This design was run with modified .lib files in place of the original ASAP7 PDK's. Gate delays, capacitances and power were changed (see the excerpt below), so these are not the results of the original ASAP7. The PDK's .lef, .gds and wire RC files are unchanged.

[src/rtl/issue_queue_pkg.sv]
// ============================================================================
// issue_queue_pkg
// Shared helpers for the out-of-order issue queue: wide ID type and the
// modular age comparison used by oldest-first selection and flush kill.
// Rev 1.0 - initial release
// ============================================================================
`default_nettype none

package issue_queue_pkg;

  // IDs of any configured width are zero-extended into this type before
  // comparison so one function serves every ID_W up to 32.
  localparam int unsigned IQ_ID_MAX_W = 32;

  typedef logic [IQ_ID_MAX_W-1:0] iq_id_wide_t;

  // a is older than b when the top bit (of an id_w-bit field) of a-b is set.
  // The low id_w bits of a 32-bit subtraction equal the id_w-bit modular
  // difference, so extending the operands does not change the answer.
  function automatic logic id_older(input iq_id_wide_t a,
                                    input iq_id_wide_t b,
                                    input int unsigned id_w);
    iq_id_wide_t diff;
    iq_id_wide_t shifted;
    diff    = a - b;
    shifted = diff >> (id_w - 1);
    return shifted[0];
  endfunction

endpackage

`default_nettype wire

[src/rtl/issue_queue_age_select.sv]
// ============================================================================
// iq_age_select
// Combinational grant logic for the issue queue. With
// ISSUE_QUEUE_AGE_SELECT_EN defined the oldest selectable entry wins (modular
// ID age); otherwise a fixed priority encoder grants the lowest index.
// Rev 1.0 - initial release
// ============================================================================
`default_nettype none

module iq_age_select
  import issue_queue_pkg::*;
#(
  parameter int unsigned DEPTH = 16,
  parameter int unsigned ID_W  = 8
) (
  input  logic [DEPTH-1:0]      sel_mask_i,
  input  logic [DEPTH*ID_W-1:0] ids_i,
  output logic [DEPTH-1:0]      grant_o,
  output logic                  any_o
);

  assign any_o = |sel_mask_i;

`ifdef ISSUE_QUEUE_AGE_SELECT_EN
  // Entry i is granted when it beats every other selectable entry. Equal IDs
  // never coexist in practice; if they did, the lower index wins so the
  // grant stays one-hot.
  for (genvar gi = 0; gi < DEPTH; gi++) begin : g_grant
    logic [DEPTH-1:0] w_beats;
    for (genvar gj = 0; gj < DEPTH; gj++) begin : g_cmp
      if (gi == gj) begin : g_self
        assign w_beats[gj] = 1'b1;
      end else if (gj < gi) begin : g_lower
        assign w_beats[gj] = !sel_mask_i[gj] ||
                             id_older(iq_id_wide_t'(ids_i[gi*ID_W +: ID_W]),
                                      iq_id_wide_t'(ids_i[gj*ID_W +: ID_W]), ID_W);
      end else begin : g_higher
        assign w_beats[gj] = !sel_mask_i[gj] ||
                             !id_older(iq_id_wide_t'(ids_i[gj*ID_W +: ID_W]),
                                       iq_id_wide_t'(ids_i[gi*ID_W +: ID_W]), ID_W);
      end
    end
    assign grant_o[gi] = sel_mask_i[gi] && (&w_beats);
  end
`else
  // IDs are irrelevant to the fixed-priority grant.
  logic w_unused_ids;
  assign w_unused_ids = ^ids_i;

  // Isolate the lowest set bit of the selectable mask.
  assign grant_o = sel_mask_i & (~sel_mask_i + {{(DEPTH-1){1'b0}}, 1'b1});
`endif

endmodule

`default_nettype wire

[src/rtl/issue_queue.sv]
// ============================================================================
// issue_queue
// Out-of-order issue queue: holds up to DEPTH renamed instructions, tracks
// source readiness via wakeup broadcasts, issues one selectable entry per
// cycle into a registered valid/ready output and kills younger entries on a
// mispredict flush.
// Optional macro: ISSUE_QUEUE_AGE_SELECT_EN (oldest-first select; default is
// lowest-index priority select).
// Rev 1.0 - initial release
// ============================================================================
`default_nettype none

module issue_queue
  import issue_queue_pkg::*;
#(
  parameter int unsigned DEPTH      = 16,
  parameter int unsigned PREG_W     = 6,
  parameter int unsigned ID_W       = 8,
  parameter int unsigned WAKE_PORTS = 2,
  parameter int unsigned PAYLOAD_W  = 64
) (
  input  logic                         clk,
  input  logic                         rst,
  input  logic                         disp_valid,
  output logic                         disp_ready,
  input  logic [ID_W-1:0]              disp_id,
  input  logic [PAYLOAD_W-1:0]         disp_payload,
  input  logic                         disp_uses_rs,
  input  logic                         disp_uses_rt,
  input  logic [PREG_W-1:0]            disp_rs,
  input  logic [PREG_W-1:0]            disp_rt,
  input  logic                         disp_rs_rdy,
  input  logic                         disp_rt_rdy,
  input  logic [WAKE_PORTS-1:0]        wake_valid,
  input  logic [WAKE_PORTS*PREG_W-1:0] wake_preg,
  input  logic                         flush,
  input  logic [ID_W-1:0]              flush_id,
  output logic                         iss_valid,
  input  logic                         iss_ready,
  output logic [ID_W-1:0]              iss_id,
  output logic [PAYLOAD_W-1:0]         iss_payload,
  output logic [$clog2(DEPTH):0]       count
);

  localparam int unsigned CNT_W = $clog2(DEPTH) + 1;

  typedef struct packed {
    logic                 valid;
    logic [ID_W-1:0]      id;
    logic [PAYLOAD_W-1:0] payload;
    logic                 rs_used;
    logic [PREG_W-1:0]    rs_tag;
    logic                 rs_rdy;
    logic                 rt_used;
    logic [PREG_W-1:0]    rt_tag;
    logic                 rt_rdy;
  } iq_entry_t;

  iq_entry_t [DEPTH-1:0] ent_q, ent_d;
  logic                  iss_valid_q, iss_valid_d;
  logic [ID_W-1:0]       iss_id_q, iss_id_d;
  logic [PAYLOAD_W-1:0]  iss_payload_q, iss_payload_d;
  logic [CNT_W-1:0]      count_q, count_d;

  logic [DEPTH-1:0]      w_valid;
  logic [DEPTH-1:0]      w_selectable;
  logic [DEPTH-1:0]      w_grant;
  logic [DEPTH-1:0]      w_free_1h;
  logic [DEPTH-1:0]      w_kill;
  logic [DEPTH*ID_W-1:0] w_ids;
  logic                  w_any;
  logic                  w_disp_fire;
  logic                  w_load;
  logic                  w_drop;
  logic [ID_W-1:0]       w_sel_id;
  logic [PAYLOAD_W-1:0]  w_sel_payload;

  // True when any active wake port broadcasts this tag.
  function automatic logic wake_hit(input logic [PREG_W-1:0]            tag,
                                    input logic [WAKE_PORTS-1:0]        vld,
                                    input logic [WAKE_PORTS*PREG_W-1:0] pregs);
    logic hit;
    hit = 1'b0;
    for (int k = 0; k < int'(WAKE_PORTS); k++) begin
      hit = hit | (vld[k] && (pregs[k*PREG_W +: PREG_W] == tag));
    end
    return hit;
  endfunction

  // An ID is killed when it is strictly younger than the flush point.
  function automatic logic younger_than(input logic [ID_W-1:0] id,
                                        input logic [ID_W-1:0] fid);
    return id_older(iq_id_wide_t'(fid), iq_id_wide_t'(id), ID_W);
  endfunction

  assign disp_ready  = (count_q < CNT_W'(DEPTH)) && !flush;
  assign w_disp_fire = disp_valid && disp_ready;
  assign w_load      = !iss_valid_q || iss_ready;
  assign w_free_1h   = ~w_valid & (w_valid + {{(DEPTH-1){1'b0}}, 1'b1});

  // Per-entry status vectors feeding select, flush kill and slot allocation.
  always_comb begin
    w_valid      = '0;
    w_selectable = '0;
    w_kill       = '0;
    w_ids        = '0;
    for (int i = 0; i < int'(DEPTH); i++) begin
      w_valid[i]              = ent_q[i].valid;
      w_selectable[i]         = ent_q[i].valid &&
                                (ent_q[i].rs_rdy || !ent_q[i].rs_used) &&
                                (ent_q[i].rt_rdy || !ent_q[i].rt_used);
      w_kill[i]               = flush && younger_than(ent_q[i].id, flush_id);
      w_ids[i*ID_W +: ID_W]   = ent_q[i].id;
    end
  end

  iq_age_select #(
    .DEPTH (DEPTH),
    .ID_W  (ID_W)
  ) u_select (
    .sel_mask_i (w_selectable),
    .ids_i      (w_ids),
    .grant_o    (w_grant),
    .any_o      (w_any)
  );

  // One-hot mux of the granted entry's ID and payload.
  always_comb begin
    w_sel_id      = '0;
    w_sel_payload = '0;
    for (int i = 0; i < int'(DEPTH); i++) begin
      w_sel_id      = w_sel_id | ({ID_W{w_grant[i]}} & ent_q[i].id);
      w_sel_payload = w_sel_payload | ({PAYLOAD_W{w_grant[i]}} & ent_q[i].payload);
    end
  end

  assign w_drop = flush && younger_than(w_sel_id, flush_id);

  // Entry array next state: wakeup, free on issue, flush kill, dispatch write.
  always_comb begin
    ent_d = ent_q;
    for (int i = 0; i < int'(DEPTH); i++) begin
      if (ent_q[i].valid) begin
        if (ent_q[i].rs_used && wake_hit(ent_q[i].rs_tag, wake_valid, wake_preg)) begin
          ent_d[i].rs_rdy = 1'b1;
        end
        if (ent_q[i].rt_used && wake_hit(ent_q[i].rt_tag, wake_valid, wake_preg)) begin
          ent_d[i].rt_rdy = 1'b1;
        end
      end
      if ((w_load && w_grant[i]) || w_kill[i]) begin
        ent_d[i].valid = 1'b0;
      end
      if (w_disp_fire && w_free_1h[i]) begin
        ent_d[i].valid   = 1'b1;
        ent_d[i].id      = disp_id;
        ent_d[i].payload = disp_payload;
        ent_d[i].rs_used = disp_uses_rs;
        ent_d[i].rs_tag  = disp_rs;
        ent_d[i].rs_rdy  = !disp_uses_rs || disp_rs_rdy ||
                           wake_hit(disp_rs, wake_valid, wake_preg);
        ent_d[i].rt_used = disp_uses_rt;
        ent_d[i].rt_tag  = disp_rt;
        ent_d[i].rt_rdy  = !disp_uses_rt || disp_rt_rdy ||
                           wake_hit(disp_rt, wake_valid, wake_preg);
      end
    end
  end

  // Issue register next state; a selected entry younger than the flush point
  // is freed but never presented.
  always_comb begin
    iss_valid_d   = iss_valid_q;
    iss_id_d      = iss_id_q;
    iss_payload_d = iss_payload_q;
    if (w_load) begin
      iss_valid_d = w_any && !w_drop;
      if (w_any) begin
        iss_id_d      = w_sel_id;
        iss_payload_d = w_sel_payload;
      end
    end else if (flush && younger_than(iss_id_q, flush_id)) begin
      iss_valid_d = 1'b0;
    end
  end

  // Occupancy is the population count of the next entry array.
  always_comb begin
    count_d = '0;
    for (int i = 0; i < int'(DEPTH); i++) begin
      count_d = count_d + CNT_W'(ent_d[i].valid);
    end
  end

  // State registers; reset discards every entry immediately.
  always_ff @(posedge clk or posedge rst) begin
    if (rst) begin
      ent_q         <= '0;
      iss_valid_q   <= 1'b0;
      iss_id_q      <= '0;
      iss_payload_q <= '0;
      count_q       <= '0;
    end else begin
      ent_q         <= ent_d;
      iss_valid_q   <= iss_valid_d;
      iss_id_q      <= iss_id_d;
      iss_payload_q <= iss_payload_d;
      count_q       <= count_d;
    end
  end

  assign iss_valid   = iss_valid_q;
  assign iss_id      = iss_id_q;
  assign iss_payload = iss_payload_q;
  assign count       = count_q;

endmodule

`default_nettype wire

[config.mk]
export PLATFORM = asap7
export DESIGN_NAME = issue_queue
export DESIGN_NICKNAME = d
export VERILOG_FILES = /design/src/rtl/issue_queue_pkg.sv /design/src/rtl/issue_queue_age_select.sv /design/src/rtl/issue_queue.sv
export SDC_FILE = /design/constraint.sdc
export NUM_CORES = 2
export LEC_CHECK = 0
export ABC_AREA = 1
export BC_NLDM_LIB_FILES = /design/modified/asap7sc7p5t_AO_RVT_FF_nldm_211120.lib /design/modified/asap7sc7p5t_INVBUF_RVT_FF_nldm_220122.lib /design/modified/asap7sc7p5t_OA_RVT_FF_nldm_211120.lib /design/modified/asap7sc7p5t_SIMPLE_RVT_FF_nldm_211120.lib /design/modified/asap7sc7p5t_SEQ_RVT_FF_nldm_220123.lib
export BUFFER_PORTS_ARGS = -buffer_cell BUFx4_ASAP7_75t_R
export CAP_MARGIN = 30
export CORE_MARGIN = 1.2
export CORE_UTILIZATION = 40
export CORNER = BC
export CTS_BUF_LIST = BUFx8_ASAP7_75t_R
export DETAILED_ROUTE_END_ITERATION = 10
export GPL_TIMING_DRIVEN = 0
export SETUP_SLACK_MARGIN = 10.0
export SLEW_MARGIN = 40
export SYNTH_ARGS = -nofsm -noshare
export SYNTH_HDL_FRONTEND = slang
export SYNTH_HIERARCHICAL = 1
export SYNTH_MINIMUM_KEEP_SIZE = 0
export SYNTH_SLANG_ARGS = --single-unit
[constraint.sdc]
# times in ps, capacitances in fF
create_clock -name clk -period 4260 [get_ports clk]
set_input_delay 0 -clock clk [delete_from_list [all_inputs] [get_ports clk]]
set_output_delay 0 -clock clk [all_outputs]
set_load 10 [all_outputs]
[asap7_excerpts/config.mk]
# Excerpt of asap7/config.mk
# The design's config.mk overrides what is set with ?=.
export DONT_USE_CELLS          = *x1p*_ASAP7* *xp*_ASAP7*
export DONT_USE_CELLS          += SDF* ICG*
export IO_PLACER_H             ?= M4
export IO_PLACER_V             ?= M5
export MIN_ROUTING_LAYER       ?= M2
export MIN_CLK_ROUTING_LAYER   ?= M4
export MAX_ROUTING_LAYER       ?= M7
[asap7_excerpts/tech.lef]
# Excerpt of asap7/lef/asap7_tech_1x_201209.lef
LAYER M1
  TYPE ROUTING ;
  DIRECTION VERTICAL ;
  PITCH 0.036 ;
  WIDTH 0.018 ;
END M1
LAYER M2
  TYPE ROUTING ;
  DIRECTION HORIZONTAL ;
  WIDTH 0.018 ;
  PITCH 0.045 0.036 ;
END M2
LAYER M3
  TYPE ROUTING ;
  DIRECTION VERTICAL ;
  PITCH 0.036 ;
  WIDTH 0.018 ;
END M3
LAYER M4
  TYPE ROUTING ;
  DIRECTION HORIZONTAL ;
  PITCH 0.048 ;
  WIDTH 0.024 ;
END M4
LAYER M5
  TYPE ROUTING ;
  DIRECTION VERTICAL ;
  PITCH 0.048 ;
  WIDTH 0.024 ;
END M5
LAYER M6
  TYPE ROUTING ;
  DIRECTION HORIZONTAL ;
  PITCH 0.064 ;
  WIDTH 0.032 ;
END M6
LAYER M7
  TYPE ROUTING ;
  DIRECTION VERTICAL ;
  PITCH 0.064 ;
  WIDTH 0.032 ;
  TYPE ROUTING ;
  DIRECTION VERTICAL ;
END M7
# Excerpt of asap7/lef/asap7sc7p5t_28_R_1x_220121a.lef
SITE asap7sc7p5t
  CLASS CORE ;
  SIZE 0.054 BY 0.270 ;
END asap7sc7p5t
[asap7_excerpts/setRC.tcl]
# Excerpt of asap7/setRC.tcl
# Resistance in kohm and capacitance in fF, per um of wire. Final timing uses extracted values instead.
set_layer_rc -layer M2 -resistance 4.62311E-02 -capacitance 1.84542E-01
set_layer_rc -layer M3 -resistance 3.63251E-02 -capacitance 1.53955E-01
set_layer_rc -layer M4 -resistance 2.03083E-02 -capacitance 1.89434E-01
set_layer_rc -layer M5 -resistance 1.93005E-02 -capacitance 1.71593E-01
set_layer_rc -layer M6 -resistance 1.18619E-02 -capacitance 1.76146E-01
set_layer_rc -layer M7 -resistance 1.25311E-02 -capacitance 1.47030E-01
set_wire_rc -signal -resistance 3.23151E-02 -capacitance 1.73323E-01
set_wire_rc -clock -resistance 5.13971E-02 -capacitance 1.44549E-01
[asap7_excerpts/modified/cells.lib]
/* modified .lib: these are not the original PDK's values */
/* An excerpt, not the whole library; the values are the modified ones that the flow read. It holds,
   for a selection of cell families, the type with the most total area after synthesis. Some cells
   of the worst setup path after layout are included. Delay tables are given for some arcs of that
   path, cut to the rows and columns near its slews and loads. Of an arc's conditions, only those
   that set its delay on the path are kept. The other tables are samples, cut to their first index
   points. Units and nominal conditions, the same in each file, are given once. Everything else is
   left out. */
/* /design/modified/asap7sc7p5t_AO_RVT_FF_nldm_211120.lib (modified) */
library (asap7sc7p5t_AO_RVT_FF_nldm_211120) {
  delay_model : table_lookup;
  capacitive_load_unit (1,ff);
  leakage_power_unit : "1pW";
  time_unit : "1ps";
  voltage_unit : "1V";
  nom_voltage : 0.77;
  lu_table_template (delay_template_7x7_x1) {
    variable_1 : input_net_transition;
    variable_2 : total_output_net_capacitance;
  }
  power_lut_template (power_template_7x7_x1) {
    variable_1 : input_transition_time;
    variable_2 : total_output_net_capacitance;
  }
  cell (AO21x1_ASAP7_75t_R) {
    area : 0.08748;
    leakage_power () {
      value : 48.3889;
    }
    pin (Y) {
      direction : output;
      function : "(A1 * A2) + (B)";
      timing () {
        related_pin : "A2";
        timing_sense : positive_unate;
        timing_type : combinational;
        cell_rise (delay_template_7x7_x1) {
          index_1 ("80, 160, 320");
          index_2 ("0.72, 1.44");
          values ( \
            "17.8334, 19.7152", \
            "21.4366, 23.4634", \
            "25.3582, 27.7269" \
          );
        }
      }
      internal_power () {
        related_pin : "B";
        when : "(!A1 * !A2)";
        rise_power (power_template_7x7_x1) {
          index_1 ("5, 10");
          index_2 ("0.72, 1.44, 2.88");
          values ( \
            "0.199301, 0.208677, 0.216808", \
            "0.189731, 0.197446, 0.205862" \
          );
        }
      }
    }
    pin (A1) {
      direction : input;
      capacitance : 0.545607;
    }
    pin (A2) {
      direction : input;
      capacitance : 0.558072;
    }
    pin (B) {
      direction : input;
      capacitance : 0.558327;
    }
  }
}
/* /design/modified/asap7sc7p5t_INVBUF_RVT_FF_nldm_220122.lib (modified) */
library (asap7sc7p5t_INVBUF_RVT_FF_nldm_211120) {
  lu_table_template (delay_template_7x7_x1) {
    variable_1 : input_net_transition;
    variable_2 : total_output_net_capacitance;
  }
  cell (BUFx2_ASAP7_75t_R) {
    area : 0.0729;
    leakage_power () {
      value : 37.4008;
    }
    pin (Y) {
      direction : output;
      function : "A";
      timing () {
        related_pin : "A";
        timing_sense : positive_unate;
        timing_type : combinational;
        cell_fall (delay_template_7x7_x1) {
          index_1 ("5, 10, 20");
          index_2 ("1.44, 2.88");
          values ( \
            "18.8871, 22.0038", \
            "21.1965, 24.3156", \
            "25.6036, 28.735" \
          );
        }
      }
    }
    pin (A) {
      direction : input;
      capacitance : 0.617435;
    }
  }
  cell (INVx1_ASAP7_75t_R) {
    area : 0.04374;
    leakage_power () {
      value : 15.3296;
    }
    pin (Y) {
      direction : output;
      function : "!A";
      timing () {
        related_pin : "A";
        timing_sense : negative_unate;
        timing_type : combinational;
        cell_rise (delay_template_7x7_x1) {
          index_1 ("5, 10, 20, 40, 80");
          index_2 ("0.72, 1.44, 2.88, 5.76");
          values ( \
            "5.76583, 7.9582, 12.2512, 20.7187", \
            "7.40664, 9.8251, 14.0988, 22.6103", \
            "9.7287, 12.9412, 18.0032, 26.5192", \
            "12.9725, 17.2325, 24.0136, 34.2816", \
            "17.436, 23.285, 32.3243, 46.1477" \
          );
        }
      }
    }
    pin (A) {
      direction : input;
      capacitance : 0.615344;
    }
  }
}
/* /design/modified/asap7sc7p5t_OA_RVT_FF_nldm_211120.lib (modified) */
library (asap7sc7p5t_OA_RVT_FF_nldm_211120) {
  lu_table_template (delay_template_7x7_x1) {
    variable_1 : input_net_transition;
    variable_2 : total_output_net_capacitance;
  }
  cell (OA22x2_ASAP7_75t_R) {
    area : 0.1458;
    leakage_power () {
      value : 77.139;
    }
    pin (Y) {
      direction : output;
      function : "(A1 * B1) + (A1 * B2) + (A2 * B1) + (A2 * B2)";
      timing () {
        related_pin : "B1";
        timing_sense : positive_unate;
        timing_type : combinational;
        when : "(A1 * A2 * !B2)";
        cell_fall (delay_template_7x7_x1) {
          index_1 ("10, 20");
          index_2 ("1.44, 2.88");
          values ( \
            "23.8265, 26.8209", \
            "26.6285, 29.5974" \
          );
        }
      }
    }
    pin (A1) {
      direction : input;
      capacitance : 0.610814;
    }
    pin (A2) {
      direction : input;
      capacitance : 0.649591;
    }
    pin (B1) {
      direction : input;
      capacitance : 0.563203;
    }
    pin (B2) {
      direction : input;
      capacitance : 0.618206;
    }
  }
}
/* /design/modified/asap7sc7p5t_SIMPLE_RVT_FF_nldm_211120.lib (modified) */
library (asap7sc7p5t_SIMPLE_RVT_FF_nldm_250407) {
  lu_table_template (delay_template_7x7) {
    variable_1 : input_net_transition;
    variable_2 : total_output_net_capacitance;
  }
  power_lut_template (power_template_7x7) {
    variable_1 : input_transition_time;
    variable_2 : total_output_net_capacitance;
  }
  cell (AND3x1_ASAP7_75t_R) {
    area : 0.08748;
    pin (Y) {
      direction : output;
      function : "(A * B * C)";
      timing () {
        related_pin : "B";
        timing_sense : positive_unate;
        timing_type : combinational;
        cell_fall (delay_template_7x7) {
          index_1 ("10, 20, 40");
          index_2 ("1.44, 2.88");
          values ( \
            "16.8743, 20.9835", \
            "20.0537, 24.2126", \
            "24.4225, 28.6411" \
          );
        }
      }
    }
    pin (A) {
      direction : input;
      capacitance : 0.764387;
    }
    pin (B) {
      direction : input;
      capacitance : 0.716563;
    }
    pin (C) {
      direction : input;
      capacitance : 0.755138;
    }
  }
  cell (AND5x1_ASAP7_75t_R) {
    area : 0.11664;
    cell_leakage_power : 22.7586;
    leakage_power () {
      value : 22.7586;
    }
    pin (Y) {
      direction : output;
      function : "(A * B * C * D * E)";
    }
    pin (A) {
      direction : input;
      capacitance : 0.661964;
    }
    pin (B) {
      direction : input;
      capacitance : 0.609616;
    }
    pin (C) {
      direction : input;
      capacitance : 0.607962;
    }
    pin (D) {
      direction : input;
      capacitance : 0.607586;
    }
    pin (E) {
      direction : input;
      capacitance : 0.655674;
    }
  }
  cell (FAx1_ASAP7_75t_R) {
    area : 0.20412;
    cell_leakage_power : 56.7177;
    leakage_power () {
      value : 56.7177;
    }
    pin (CON) {
      direction : output;
      function : "(!A * !B) + (!A * !CI) + (!B * !CI)";
    }
    pin (SN) {
      direction : output;
      function : "(A * B * !CI) + (A * !B * CI) + (!A * B * CI) + (!A * !B * !CI)";
      timing () {
        related_pin : "CI";
        timing_sense : non_unate;
        timing_type : combinational;
        cell_fall (delay_template_7x7) {
          index_1 ("20, 40");
          index_2 ("0.72, 1.44");
          values ( \
            "41.5155, 54.1347", \
            "48.6167, 62.0224" \
          );
        }
      }
    }
    pin (A) {
      direction : input;
      capacitance : 2.22718;
    }
    pin (B) {
      direction : input;
      capacitance : 2.44376;
    }
    pin (CI) {
      direction : input;
      capacitance : 1.79991;
    }
  }
  cell (NAND2x1_ASAP7_75t_R) {
    area : 0.08748;
    cell_leakage_power : 42.3532;
    leakage_power () {
      value : 42.3532;
    }
    pin (Y) {
      direction : output;
      function : "(!A) + (!B)";
      timing () {
        related_pin : "A";
        timing_sense : negative_unate;
        timing_type : combinational;
        cell_rise (delay_template_7x7) {
          index_1 ("5, 10, 20");
          index_2 ("0.72, 1.44");
          values ( \
            "7.91004, 9.95234", \
            "9.58186, 11.6364", \
            "12.5402, 14.9847" \
          );
        }
      }
    }
    pin (A) {
      direction : input;
      capacitance : 1.25162;
    }
    pin (B) {
      direction : input;
      capacitance : 1.25344;
    }
  }
  cell (NOR2x1_ASAP7_75t_R) {
    area : 0.08748;
    cell_leakage_power : 19.2666;
    leakage_power () {
      value : 19.2666;
    }
    pin (Y) {
      direction : output;
      function : "(!A * !B)";
      timing () {
        related_pin : "B";
        timing_sense : negative_unate;
        timing_type : combinational;
        cell_rise (delay_template_7x7) {
          index_1 ("5, 10");
          index_2 ("2.88, 5.76");
          values ( \
            "11.0169, 17.9998", \
            "12.451, 19.46" \
          );
        }
      }
      internal_power () {
        related_pin : "B";
        rise_power (power_template_7x7) {
          index_1 ("5, 10, 20");
          index_2 ("0.72, 1.44, 2.88");
          values ( \
            "0.798404, 0.816856, 0.831695", \
            "0.77789, 0.793192, 0.813357", \
            "0.774265, 0.782029, 0.794889" \
          );
        }
      }
    }
    pin (A) {
      direction : input;
      capacitance : 0.926024;
    }
    pin (B) {
      direction : input;
      capacitance : 0.938561;
    }
  }
  cell (OR2x2_ASAP7_75t_R) {
    area : 0.08748;
    cell_leakage_power : 44.8556;
    leakage_power () {
      value : 44.8556;
    }
    pin (Y) {
      direction : output;
      function : "(A) + (B)";
      timing () {
        related_pin : "A";
        timing_sense : positive_unate;
        timing_type : combinational;
        cell_rise (delay_template_7x7) {
          index_1 ("5, 10, 20");
          index_2 ("1.44, 2.88, 5.76");
          values ( \
            "11.9983, 13.9768, 17.4645", \
            "13.3093, 15.2826, 18.7769", \
            "15.7802, 17.7534, 21.2384" \
          );
        }
      }
    }
    pin (A) {
      direction : input;
      capacitance : 0.665978;
    }
    pin (B) {
      direction : input;
      capacitance : 0.663569;
    }
  }
  cell (TIEHIx1_ASAP7_75t_R) {
    area : 0.04374;
    cell_leakage_power : 0.579447;
    leakage_power () {
      value : 0.579447;
    }
    pin (H) {
      direction : output;
      function : "1";
    }
  }
  cell (XNOR2x2_ASAP7_75t_R) {
    area : 0.16038;
    cell_leakage_power : 78.7262;
    leakage_power () {
      value : 78.7262;
    }
    pin (Y) {
      direction : output;
      function : "(A * B) + (!A * !B)";
      timing () {
        related_pin : "A";
        timing_sense : non_unate;
        timing_type : combinational;
        cell_rise (delay_template_7x7) {
          index_1 ("5, 10, 20");
          index_2 ("1.44, 2.88");
          values ( \
            "26.3338, 29.2134", \
            "27.8012, 30.6876", \
            "30.3694, 33.2522" \
          );
        }
      }
    }
    pin (A) {
      direction : input;
      capacitance : 1.24458;
    }
    pin (B) {
      direction : input;
      capacitance : 1.16649;
    }
  }
}
/* /design/modified/asap7sc7p5t_SEQ_RVT_FF_nldm_220123.lib (modified) */
library (asap7sc7p5t_SEQ_RVT_FF_nldm_220123) {
  lu_table_template (delay_template_7x7) {
    variable_1 : input_net_transition;
    variable_2 : total_output_net_capacitance;
  }
  power_lut_template (passive_power_template_7x1) {
    variable_1 : input_transition_time;
  }
  cell (DFFASRHQNx1_ASAP7_75t_R) {
    area : 0.37908;
    leakage_power () {
      value : 127.75;
    }
    pin (QN) {
      direction : output;
      function : "IQN";
      timing () {
        related_pin : "CLK";
        timing_sense : non_unate;
        timing_type : rising_edge;
        cell_rise (delay_template_7x7) {
          index_1 ("10, 20");
          index_2 ("0.72, 1.44");
          values ( \
            "47.6892, 52.0812", \
            "51.0468, 55.4394" \
          );
        }
      }
    }
    pin (CLK) {
      direction : input;
      capacitance : 0.654098;
      internal_power () {
        when : "(!D * !RESETN * !SETN * !QN)";
        rise_power (passive_power_template_7x1) {
          index_1 ("5, 10");
          values ( \
            "0.65562, 0.646134" \
          );
        }
      }
    }
    pin (D) {
      direction : input;
      capacitance : 0.810458;
    }
    pin (RESETN) {
      direction : input;
      capacitance : 1.04378;
    }
    pin (SETN) {
      direction : input;
      capacitance : 1.5138;
    }
    ff (IQN,IQNN) {
      clear : "!SETN";
      clocked_on : "CLK";
      next_state : "!D";
      preset : "!RESETN";
    }
  }
}
The following results are with the modified .lib, not the original.
# == The excerpt's cells in the synthesized netlist ==
# synth_cells_by_type
cell,n,total_area_um2
DFFASRHQNx1,1502,569.378
AO21x1,1498,131.045
NOR2x1,1480,129.470
BUFx2,558,40.678
OA22x2,260,37.908
XNOR2x2,214,34.321
INVx1,751,32.849
OR2x2,143,12.510
NAND2x1,139,12.160
AND5x1,83,9.681
AND3x1,45,3.937
FAx1,10,2.041
TIEHIx1,1,0.044
other types (31),1089,143.103
all cells,7773,1159.125

# == Cell delays on the worst setup path of the routed design ==
# Loads are pin plus wire capacitance. Wire resistance can move a delay away from a plain table lookup.
# layout_launch
path_type,register to register
launch_clock_arrival_ps,147.6
# layout_arcs
cell,pins,edges,wire_delay_in_ps,input_slew_ps,load_fF,arc_delay_ps
DFFASRHQNx1,CLK to QN,rise to rise,0.0,18.3,0.68,50.2
BUFx2,A to Y,rise to rise,0.0,15.8,10.98,40.3
INVx1,A to Y,rise to fall,2.6,53.3,3.02,23.3
OA211x2,C to Y,fall to fall,0.2,30.1,3.31,46.3
INVx1,A to Y,fall to rise,1.0,19.9,3.79,20.5
AND4x2,D to Y,rise to rise,0.4,30.1,5.62,42.6
BUFx2,A to Y,rise to rise,1.0,30.8,19.01,58.3
BUFx2,A to Y,rise to rise,4.2,90.7,25.13,78.7
AO21x1,A2 to Y,rise to rise,2.3,119.4,1.32,21.2
AOI21x1,B to Y,rise to fall,0.1,10.5,0.79,5.4
BUFx2,A to Y,fall to fall,0.1,9.1,1.04,19.9
NOR2x1,B to Y,fall to rise,0.1,8.4,3.52,13.4
FAx1,A to SN,rise to fall,0.4,30.2,3.14,84.7
FAx1,B to CON,fall to rise,0.7,89.4,3.28,70.6
FAx1,CON to SN,rise to fall,0.0,90.2,0.83,25.2
INVx1,A to Y,fall to rise,0.1,38.5,1.98,19.3
FAx1,CI to SN,rise to fall,0.2,24.3,0.73,43.2
INVx1,A to Y,fall to rise,0.1,30.1,1.89,16.9
FAx1,CI to SN,rise to rise,0.1,21.3,2.42,68.7
NOR2x1,A to Y,rise to fall,0.2,74.8,2.29,23.5
FAx1,A to CON,fall to rise,0.1,27.2,0.67,25.8
INVx1,A to Y,rise to fall,0.0,36.5,3.24,21.2
AND3x1,B to Y,fall to fall,0.2,27.3,1.78,22.6
OA22x2,B1 to Y,fall to fall,0.2,13.8,0.79,23.5
INVx1,A to Y,fall to rise,0.1,9.4,1.18,8.7
# layout_path_end
arrival_ps,1036.0
t_required_ps,4380.5
setup_slack_ps,3344.5

The following results are with the modified .lib, not the original.
==> impl_metrics.py <==
metrics = {
    "power": {
        "leakage_nw": 417,
        "p_per_area_nw_per_um2": 1600,
        "power_mw": 2.23,
        "max-vdd-ir-drop_mv": 0.705,
    },
    "place": {
        "portBuffers": 176,
        "place_congestion": 0.656,
        "dpl_worst_slack_ps": 3388,
        "dp_hpwl_um": 32700,
    },
    "synthesis": {
        "synth_area_um2": 1160,
        "syn_inst": 7771,
        "syn_area_per_cell_um2": 0.149,
        "yosysWarnings": 33,
    },
    "outcome": {
        "status": "completed",
    },
    "finish": {
        "final_cell_mix": "BUFx2, DFFASRHQNx1, TIEHIx1",
        "syn_to_final_growth_pct": 20.3,
        "layout-drive-gt1-share_pct": 28.4,
        "final_common_cell": "BUFx2",
        "num-nets-final": 10862,
        "antenna_cells": 0,
        "fillCellCount": 14825,
    },
    "critical_path": {
        "crit_top_cell": "INVx1",
        "required_ps": 4381,
        "crit_type": "flip-flop to flip-flop",
        "crit_family": "adder cells",
        "cpPeakStageDelay_ps": 96,
        "cp_max_fo": 10,
        "crit_chain": "BUFx2 -> INVx1 -> OA211x2 -> INVx1 -> AND4x2 -> BUFx2 -> BUFx2 -> AO21x1 -> AOI21x1 -> BUFx2 -> NOR2x1 -> FAx1 -> FAx1 -> INVx1 -> FAx1 -> INVx1 -> FAx1 -> NOR2x1 -> FAx1 -> INVx1 -> AND3x1 -> OA22x2 -> INVx1",
        "critPathLaunchType": "flip-flop",
        "critPathArrivalTime_ps": 1036,
        "end_kind": "flip-flop",
        "slowest_stage": "FAx1",
        "cp_num_buf_inv": 10,
    },
    "sta": {
        "hold_slack_ps": 11.2,
        "final-setup-viol-count": 0,
        "hold_violations": 0,
        "worst_pin_slew_ps": 168,
        "layout_setup_ws_ps": 3345,
        "clock_skew_ps": 14.5,
        "fin_crit_sh_pct": 21.5,
        "fmax_mhz": 1090,
        "slew_violations": 0,
        "setup_tns_ps": 0,
        "rsz0062_at_grt": "no",
        "finalCriticalPeriod_ps": 915,
        "slew_headroom_pct": 47.6,
    },
    "cts": {
        "cts_sinks": 1502,
        "cts_buffers": 195,
        "cts_max_level": 4,
        "clock_path_buffers": 4,
        "cts.clk_slew.worst_paths_ps": 19,
        "cts_root_buffer": "BUFx8",
        "cts_tree": "done",
        "clk_latency_ps": 149,
        "cts_setup_buffers": 0,
    },
    "route": {
        "wl_per_cell_um": 4.28,
        "drt_first_pass_iters": 6,
        "via_count": 100205,
        "drc": 0,
        "viasPerCell": 8.74,
        "drt_iter0_drc": 2971,
        "m3_length_um": 22500,
        "wirelength_um": 49100,
        "wl_m2_um": 14700,
        "wl_m4_um": 9560,
        "ant_nets": 0,
    },
    "min_path": {
        "min_path_type": "input port to flip-flop",
    },
    "global_route": {
        "grt_pass1_vias": 81361,
        "grt_usage_pct": 17.9,
        "grt_pass1_wl_um": 64200,
        "grt_overflow": 0,
        "grt_max_degree": 37,
    },
    "die": {
        "die_y_um": 56.2,
        "start_util_pct": 40.3,
        "core_area_um2": 2880,
        "rows": 198,
        "dieArea_um2": 3160,
        "die_x_um": 56.2,
        "io_pins": 194,
    },
    "job": {
        "cap_violations": 0,
    },
}
## per-layer routing
layer	vias up	track usage, %	part of all wire [%]
M1	30513	-	-
M2	56482	38.9	30
M3	11652	34.6	46
M4	1421	9.91	19
M5	119	4.63	4.2
M6	18	0.249	0.31
M7	-	0.214	0.14
## layout make-up
type                            instances  area (um2)  area share, %
Buffer                                633        48.3           3.47
Clock buffer                          198        34.6           2.49
Clock inverter                        134        6.87          0.493
Inverter                              753        33.0           2.37
Multi-Input combinational cell       4882         508           36.5
Sequential cell                      1502         569           40.8
Tap cell                              596        17.4           1.25
Tie cell                             1502        65.7           4.71
Timing Repair Buffer                 1268         110           7.91
## worst min-delay path: stages
cell and delay (ps):
BUFx2 15, BUFx2 18, BUFx2 18, BUFx2 18
BUFx2 18, BUFx2 28, BUFx2 39, AO21x1 18
## state kept, by name, indices dropped and copies added, names as in the netlist
signal	cells
ent_q	1424
iss_payload	64
iss_id	8
count	5
iss_valid	1
## worst paths after layout
check                                 from               to  slack [ps]  depth (start not counted)
worst max-delay path            ent_q[444]         count[3]        3345                         23
worst min-delay path            disp_rs[0]       ent_q[543]          11                          8
worst max register to register  ent_q[444]         count[3]        3345                         23
worst min register to register  ent_q[425]       ent_q[425]          45                          1
max in group asynchronous              rst        iss_id[0]        3738                         18
min in group asynchronous              rst  iss_payload[18]          21                          9
## timing repair
item | 4_1_cts | 5_1_grt
endpoints found under the hold margin | 1938 | 0
hold buffers | 1041 | 0
resized for setup | 0 | 0
## metrics by stage
| stage | cell area [um2] | std cells | util, % |
|---|---|---|---|
| final | 1390 | 11468 | 48.5 |
| after global routing | 1390 | 11468 | 48.5 |
| after CTS | 1390 | 11468 | 48.5 |
| after detailed placement | 1280 | 10095 | 44.4 |
| after global placement | 1260 | 10044 | 43.8 |
| after floorplan | 1220 | 9272 | - |
## where the power goes
part           switching, mW  internal (mW)  leakage, nW
Clock                  0.243          0.233         14.5
Combinational          0.288          0.315          279
Sequential            0.0633           1.09          124
Total                  0.594           1.64          417
No activity file was read; power rests on OpenSTA's default activity.
